$ cat src/rtl/dmem_arb_pkg.sv
// Shared types and default addresses for the data-memory port arbiter.
package dmem_arb_pkg;

  typedef enum logic [1:0] {
    IDLE,
    CPU_WAIT,
    KB_WAIT,
    DISP_WAIT
  } arb_state_e;

  typedef enum logic [1:0] {
    GNT_NONE,
    GNT_CPU,
    GNT_KB,
    GNT_DISP
  } gnt_src_e;

  localparam logic [31:0] DEF_KB_ADDR    = 32'd10;
  localparam logic [31:0] DEF_MONEY_ADDR = 32'd20;

endpackage

$ cat src/rtl/kb_code_fifo.sv
// Small synchronous FIFO buffering PS/2 key codes until the memory port is free.
module kb_code_fifo #(
  parameter int DEPTH = 4
) (
  input  logic       clk,
  input  logic       rstin,
  input  logic       push,
  input  logic [7:0] din,
  input  logic       pop,
  output logic [7:0] dout,
  output logic       full,
  output logic       empty
);

  localparam int AW = $clog2(DEPTH);

  logic [7:0]    mem [DEPTH];
  logic [AW-1:0] rd_ptr;
  logic [AW-1:0] wr_ptr;
  logic [AW:0]   count;
  logic          do_push;
  logic          do_pop;

  assign empty   = (count == '0);
  assign full    = (count == (AW+1)'(DEPTH));
  assign do_pop  = pop && !empty;
  // A pop in the same cycle frees the slot, so a push into a full FIFO still lands.
  assign do_push = push && (!full || do_pop);
  assign dout    = mem[rd_ptr];

  always_ff @(posedge clk or negedge rstin) begin
    if (!rstin) begin
      rd_ptr <= '0;
      wr_ptr <= '0;
      count  <= '0;
    end else begin
      if (do_push) wr_ptr <= wr_ptr + 1'b1;
      if (do_pop)  rd_ptr <= rd_ptr + 1'b1;
      case ({do_push, do_pop})
        2'b10:   count <= count + 1'b1;
        2'b01:   count <= count - 1'b1;
        default: ;
      endcase
    end
  end

  always_ff @(posedge clk) begin
    if (do_push) mem[wr_ptr] <= din;
  end

endmodule

$ cat src/rtl/dmem_port_arbiter.sv
// Arbitrates the single data-memory port between CPU, buffered key-code writes
// and the periodic money-word read for the display.
module dmem_port_arbiter
  import dmem_arb_pkg::*;
#(
  parameter logic [31:0] KB_ADDR        = DEF_KB_ADDR,
  parameter logic [31:0] MONEY_ADDR     = DEF_MONEY_ADDR,
  parameter int          KB_DEPTH       = 4,
  parameter int          REFRESH_PERIOD = 1024,
  parameter int          STARVE_LIMIT   = 16
) (
  input  logic        clk,
  input  logic        rstin,
  input  logic        cpu_req,
  input  logic        cpu_we,
  input  logic [31:0] cpu_addr,
  input  logic [31:0] cpu_wdata,
  output logic        cpu_ack,
  output logic [31:0] cpu_rdata,
  input  logic        kb_valid,
  input  logic [7:0]  kb_code,
  output logic        kb_overflow,
  output logic [9:0]  money,
  output logic        money_valid,
  output logic        mem_we,
  output logic [31:0] mem_addr,
  output logic [31:0] mem_wdata,
  input  logic [31:0] mem_rdata
);

  localparam int SW = $clog2(STARVE_LIMIT + 1);
  localparam int RW = $clog2(REFRESH_PERIOD);

  arb_state_e    state;
  arb_state_e    state_nxt;
  gnt_src_e      gnt;
  logic          fifo_full;
  logic          fifo_empty;
  logic [7:0]    fifo_head;
  logic          kb_pop;
  logic [SW-1:0] starve_cnt;
  logic          starved;
  logic [RW-1:0] refresh_cnt;
  logic          refresh_wrap;
  logic          refresh_pending;
  logic          cpu_we_q;
  logic [31:0]   rdata_q;

  kb_code_fifo #(
    .DEPTH(KB_DEPTH)
  ) u_kb_fifo (
    .clk  (clk),
    .rstin(rstin),
    .push (kb_valid),
    .din  (kb_code),
    .pop  (kb_pop),
    .dout (fifo_head),
    .full (fifo_full),
    .empty(fifo_empty)
  );

  assign starved      = (starve_cnt == SW'(STARVE_LIMIT));
  assign refresh_wrap = (refresh_cnt == RW'(REFRESH_PERIOD - 1));
  assign kb_pop       = (gnt == GNT_KB);

  always_comb begin
    gnt = GNT_NONE;
    if (state == IDLE) begin
      if (starved && !fifo_empty) gnt = GNT_KB;
      else if (cpu_req)           gnt = GNT_CPU;
      else if (!fifo_empty)       gnt = GNT_KB;
      else if (refresh_pending)   gnt = GNT_DISP;
    end
  end

  // Every op is one issue cycle in IDLE followed by exactly one wait cycle.
  always_comb begin
    state_nxt = IDLE;
    mem_we    = 1'b0;
    mem_addr  = '0;
    mem_wdata = '0;
    unique case (gnt)
      GNT_CPU: begin
        state_nxt = CPU_WAIT;
        mem_we    = cpu_we;
        mem_addr  = cpu_addr;
        mem_wdata = cpu_wdata;
      end
      GNT_KB: begin
        state_nxt = KB_WAIT;
        mem_we    = 1'b1;
        mem_addr  = KB_ADDR;
        mem_wdata = {24'd0, fifo_head};
      end
      GNT_DISP: begin
        state_nxt = DISP_WAIT;
        mem_addr  = MONEY_ADDR;
      end
      default: ;
    endcase
    // Keep the memory bus quiet while reset is held, even if the CPU is requesting.
    if (!rstin) begin
      mem_we    = 1'b0;
      mem_addr  = '0;
      mem_wdata = '0;
    end
  end

  always_ff @(posedge clk or negedge rstin) begin
    if (!rstin) begin
      state           <= IDLE;
      cpu_ack         <= 1'b0;
      cpu_we_q        <= 1'b0;
      rdata_q         <= '0;
      money           <= '0;
      money_valid     <= 1'b0;
      kb_overflow     <= 1'b0;
      starve_cnt      <= '0;
      refresh_cnt     <= '0;
      refresh_pending <= 1'b0;
    end else begin
      state   <= state_nxt;
      cpu_ack <= (gnt == GNT_CPU);
      if (gnt == GNT_CPU) cpu_we_q <= cpu_we;
      if (state == CPU_WAIT && !cpu_we_q) rdata_q <= mem_rdata;
      if (state == DISP_WAIT) begin
        money       <= mem_rdata[9:0];
        money_valid <= 1'b1;
      end
      if (kb_valid && fifo_full && !kb_pop) kb_overflow <= 1'b1;
      if (kb_pop || fifo_empty)        starve_cnt <= '0;
      else if (!starved)               starve_cnt <= starve_cnt + 1'b1;
      refresh_cnt <= refresh_wrap ? '0 : refresh_cnt + 1'b1;
      // A wrap landing on the completing read re-arms the request.
      if (refresh_wrap)             refresh_pending <= 1'b1;
      else if (state == DISP_WAIT)  refresh_pending <= 1'b0;
    end
  end

  // Load data is forwarded straight from memory in the ack cycle and held afterwards.
  assign cpu_rdata = (state == CPU_WAIT && !cpu_we_q) ? mem_rdata : rdata_q;

endmodule

$ cat config.mk
export PLATFORM = ihp-sg13g2
export DESIGN_NAME = dmem_port_arbiter
export DESIGN_NICKNAME = d
export VERILOG_FILES = /design/src/rtl/dmem_arb_pkg.sv /design/src/rtl/kb_code_fifo.sv /design/src/rtl/dmem_port_arbiter.sv
export SDC_FILE = /design/constraint.sdc
export NUM_CORES = 1
export LEC_CHECK = 0
export BUFFER_PORTS_ARGS = -buffer_cell sg13g2_buf_2
export CAP_MARGIN = 20
export CORE_UTILIZATION = 29
export DETAILED_ROUTE_END_ITERATION = 7
export PLACE_DENSITY = 0.55
export SLEW_MARGIN = 15
export SYNTH_ARGS = -nofsm -noshare
export SYNTH_HDL_FRONTEND = slang
export SYNTH_SLANG_ARGS = --single-unit
$ cat constraint.sdc
create_clock -name clk -period 3.8 [get_ports clk]
set_clock_uncertainty 0.1 [all_clocks]
set_input_delay 0.76 -clock clk [delete_from_list [all_inputs] [get_ports clk]]
set_output_delay 0.76 -clock clk [all_outputs]
set_load 0.1 [all_outputs]
After elaboration in Yosys (flattened, before gate mapping):

Memory sizes are Yosys's and may differ from the RTL's.
Index checks and enable logic that the tools add are counted.
W data, S select, Z words.

* memories kept: 1
* logic and storage cells: 68
* input port bits: 109
* memory bits (writable): 32
* output and inout port bits: 110
* bits in registers: 71

Memory list
* u_kb_fifo.mem: words 4, bits a word 8, rd ports 1, clocked after memory_dff 0, write ports 1, line kb_code_fifo.sv:17 `logic [7:0] mem [DEPTH];`

* muxes and demuxes: 21
* add/sub/neg operators: 6
* reductions and logical operators: 16
* eq/ne operators: 11

Operator list (count)
* $mux W32: 3
* $pmux W32 S3: 1
* $pmux W32 S2: 1
* $add A10 B1 Y10 const B: 1
* $eq A10 B10 Y1 const B: 1
* $mux W10: 1
* $mux W2: 5
* $mux W5: 2
* $eq A2 B2 Y1 const B: 4
* $eq A2 B1 Y1 const B: 3
* $logic_and A1 B1 Y1: 6
* $pmux W2 S3: 1
* $pmux W3 S2: 1
* $add A5 B1 Y5 const B: 1
* $eq A5 B5 Y1 const B: 1
* $mux W1: 5
* $add A2 B1 Y2 const B: 2
* $logic_not A1 Y1: 4
* $reduce_bool A2 Y1: 2
* $add A3 B1 Y3 const B: 1
* $eq A3 B3 Y1 const B: 1
* $logic_not A3 Y1: 1
* $sub A3 B1 Y3 const B: 1
* $logic_not A2 Y1: 1
* other kinds (3): 4

Logic depth before layout (Yosys ltp):

* depth in word-level cells: 11
* gate-level depth with buffers: 8

Modules after synthesis:

From an unflattened synthesis, not the netlist that was laid out.

* cell total of the unflattened synthesis: 404
* area, all modules: 9030.2 sq um

Modules (own cells, without submodules)
* dmem_port_arbiter: instances 1, cells each 276, area an instance 5646.4 sq um
* kb_code_fifo: instances 1, cells each 128, area an instance 3383.8 sq um

Least setup slack after synthesis:

No wires, ideal clock.

* path kind: input -> output
* from: in cpu_req
* to: out mem_addr[2]
* path slack: 1.332 ns
* path buffers: 0
* arrival time: 1.608 ns
* stages on the path: 4
* data required time: 2.940 ns
* cell sequence: inv_1 a21oi_1 a21oi_1 nor2_1

* word-level cells in the longest chain between the ends: 6

Ends and longest elaborated chain
* start, declared: line dmem_port_arbiter.sv:14 `input logic cpu_req,`
* $mux W2 *: line dmem_port_arbiter.sv:70 `else if (cpu_req) gnt = GNT_CPU;`
* $mux W2 *: line dmem_port_arbiter.sv:69 `if (starved && !fifo_empty) gnt = GNT_KB;`
* $mux W2 *: line dmem_port_arbiter.sv:68 `if (state == IDLE) begin`
* $eq A2 B2 Y1 or $eq A2 B1 Y1 (tied branches): line dmem_port_arbiter.sv:82 `unique case (gnt)`
* $pmux W32 S3 *: line dmem_port_arbiter.sv:82
* $mux W32 *: line dmem_port_arbiter.sv:102 `if (!rstin) begin`
* end, declared: line dmem_port_arbiter.sv:26 `output logic [31:0] mem_addr,`

Mark *: on every way between the ends. The rest lies on a longest branch, timed or not.

Worst setup path after layout:

* from: in rstin
* to: out mem_wdata[18]

* word-level cells in the longest chain between the ends: 1

Ends and longest elaborated chain
* start, declared: line dmem_port_arbiter.sv:13 `input logic rstin,`
* $mux W32: line dmem_port_arbiter.sv:102
* end, declared: line dmem_port_arbiter.sv:27 `output logic [31:0] mem_wdata,`

No other way between the ends.

==> results_dict.tcl <==
set metrics [dict create \
    status "complete, but fails checks" \
    violations "fanout limit" \
    grt_max_degree 17 \
    rrSetupSlack_ps 2010 \
    finalWorstSetupSlack_ps 786.1 \
    firstDrtPassIters 6 \
    routed_wl_um 20130 \
    ys_types 35 \
    ant_nets 0 \
    yosysWarningCount 1 \
    die_h_um 208.4 \
    arrival_ps 2150 \
    drive_gt1_share_pct 36.79 \
    core_area_mm2 0.02939 \
    holdPathEnd "refresh_cnt[8]$_DFF_PN0_" \
    clock_latency_ps 300 \
    startpoint_type "input port" \
    dieArea_mm2 0.04342 \
    well_tap_count 0 \
    setup_viol 0 \
    cts_buffers 17 \
    internal-power_uw 3417 \
    wire_per_inst_um 30.22 \
    swShare_pct 37.15 \
    syn_inst 386 \
    num_io_pins 219 \
    grtUsageTotal_pct 6.107 \
    cts_tree "built" \
    r2r_end "u_kb_fifo.mem[2][2]$_DFFE_PP_" \
    total_power_uw 5439 \
    io_buffers 218 \
    root_buffer "buf_8" \
    diodes 0 \
    drc_errors 0 \
    yosysTopAreaCell "dfrbpq_1" \
    slew_violations 0 \
    min_delay_path_depth 1 \
    comb_power_share_pct 41.1 \
    overflow 0 \
    holdCritStartpoint "refresh_cnt[8]$_DFF_PN0_" \
    layout_commonest_cell "buf_2" \
    h-tree-depth 4 \
    cts_resized 0 \
    worstMarginPinSlew_ps 755.1 \
    clkPwrFrac_pct 17.5 \
    gp_congestion 0.5320 \
    routed_via_density 5.426 \
    layout.nets 768 \
    area_growth_pct 37.27 \
    path_max_fanout 8 \
    grt_pass1_vias 3952 \
    drtIter0Drc 122 \
    via_count 3614 \
    placed_cells_incl_taps 640 \
    maxCapViolCount 0 \
    hold_class "reg2reg" \
    clock_path_buffers 2 \
    drv_fanout 1 \
    holdBufCountCts 0 \
    seq_power_share_pct 41.4 \
    synth.avg_cell_area_um2 22.59 \
    seq_area_frac_synth_pct 57.88 \
    max_slew_margin_pct 69.88 \
    synth_seq_cells 103 \
    grt_pass1_wl_um 29430 \
    utilization_pct 40.72 \
    synth_area_mm2 0.008718 \
    layout_common_cells "214 x buf_2, 103 x dfrbpq_1, 75 x mux2_1" \
    max_freq_ghz 0.3318 \
    pre_cts_slack_ps 694.1 \
    critPathKind "in2out" \
    cts_sinks 103 \
    timing.rr.start "starve_cnt[0]$_DFFE_PN0P_" \
    p_sw_uw 2021 \
    min_period_ps 3014 \
    synth_top_area_share_pct 57.88 \
    antenna_found_initial 0 \
    dp_hpwl_um 16580 \
    finalHoldViolCount 0 \
    fin_setup_tns_ps 0 \
    ys_top_cells_by_area "dfrbpq_1 58%, mux2_1 16%, and2_1 6.5%" \
    powerDensity_mw_per_mm2 454.5 \
    start_util_pct 29.66 \
    final_cells 666 \
    rsz0062_at_grt "no" \
    fillCellCount 1778 \
    cts_setup_buffers 0 \
    setup.worst_path.end_class "output port" \
    power.leakage_uw 1.183 \
    r2r_cells 5 \
    clkSlewWorstSetupHoldPaths_ps 30 \
    fin_crit_sh_pct 79.31 \
    crit_required_ps 2940 \
    die_w_um 208.4 \
    row_count 45 \
    vdd_ir_drop_max_mv 3.721 \
]
[state kept, by name (all words and copies together), names as in the netlist]
signal,cells
cpu_ack,1
cpu_we_q,1
kb_overflow,1
money,10
money_valid,1
rdata_q,32
refresh_cnt,10
refresh_pending,1
starve_cnt,5
state,2
u_kb_fifo.count,3
u_kb_fifo.mem,32
u_kb_fifo.rd_ptr,2
u_kb_fifo.wr_ptr,2
[worst max-delay path: stages]
cell and delay (ps):
buf_2 100, nand2_1 130, nor2_1 420, buf_2 220, buf_1 160, and2_1 130
buf_2 220
[kinds of logic after synthesis]
| group | share of synthesized area (%) |
|---|---|
| muxes | 19.11 |
| DFF | 57.88 |
| xor gates and xnor gates | 2.997 |
| AOI/OAI and AO/OA | 3.829 |
| and+or+nand+nor | 12.49 |
| buffers and inverters | 3.621 |
| other | 0.08325 |
[layout make-up]
class | count | area, um2 | share of cell area, %
Clock inverter | 9 | 48.99 | 0.4093
Clock buffer | 17 | 749.3 | 6.261
Inverter | 9 | 48.99 | 0.4093
Tie cell | 32 | 232.2 | 1.941
Sequential cell | 103 | 5046 | 42.16
Multi-Input combinational cell | 248 | 3349 | 27.99
Timing Repair Buffer | 248 | 2493 | 20.83
[stage by stage]
stage	hold WS, ps	cell area, um2
after global placement	168.3	11170
after CTS	176.3	11970
after floorplan	155.9	8943
after global routing	189.6	11970
after detailed placement	168.5	11170
final	172.1	11970
[power groups by stage]
| stage | clock [uW] | combinational [uW] | sequential (uW) |
|---|---|---|---|
| 2_1_floorplan | 0 | 1600 | 2430 |
| 3_3_place_gp | 0 | 2240 | 2250 |
| 3_5_place_dp | 0 | 2250 | 2270 |
| 4_1_cts | 975 | 2260 | 2250 |
| 5_1_grt | 1020 | 2340 | 2290 |
| 6_report | 953 | 2240 | 2250 |
[cell usage after synthesis]
cell	instances
nand3_1	4
a22oi_1	1
and4_1	2
and2_1	62
or2_1	2
xnor2_1	10
nand3b_1	2
buf_1	9
a21oi_1	10
nor4_1	2
a21o_2	2
nand2_1	13
nor4_2	1
nor3_2	2
nor3_1	5
and3_1	1
a221oi_1	1
nor2_2	1
mux2_1	75
inv_1	9
buf_8	2
nor2b_1	1
nor2_1	11
buf_2	9
or4_1	1
xor2_1	8
a21o_1	12
nand2b_1	2
o21ai_1	4
dfrbpq_1	103
tiehi	1
buf_4	5
nand4_1	4
or3_1	1
mux4_1	8
[worst max-delay path by stage]
| stage | startpoint | end | slack, ps |
|---|---|---|---|
| after floorplan | cpu_req | mem_addr[2] | 1330 |
| after global placement | cpu_req | mem_wdata[25] | 810 |
| after detailed placement | rstin | mem_wdata[18] | 690 |
| after CTS | rstin | mem_wdata[18] | 690 |
| after global routing | rstin | mem_wdata[18] | 520 |
| final | rstin | mem_wdata[18] | 790 |
[metal layers]
metal	routed length (um)	GRT usage, %	up-vias
Metal5	0	0	-
Metal4	41	0	0
Metal3	9757	10.34	16
Metal2	10330	14.47	1659
Metal1	-	-	1939
Power figures use the tool's default switching activity.
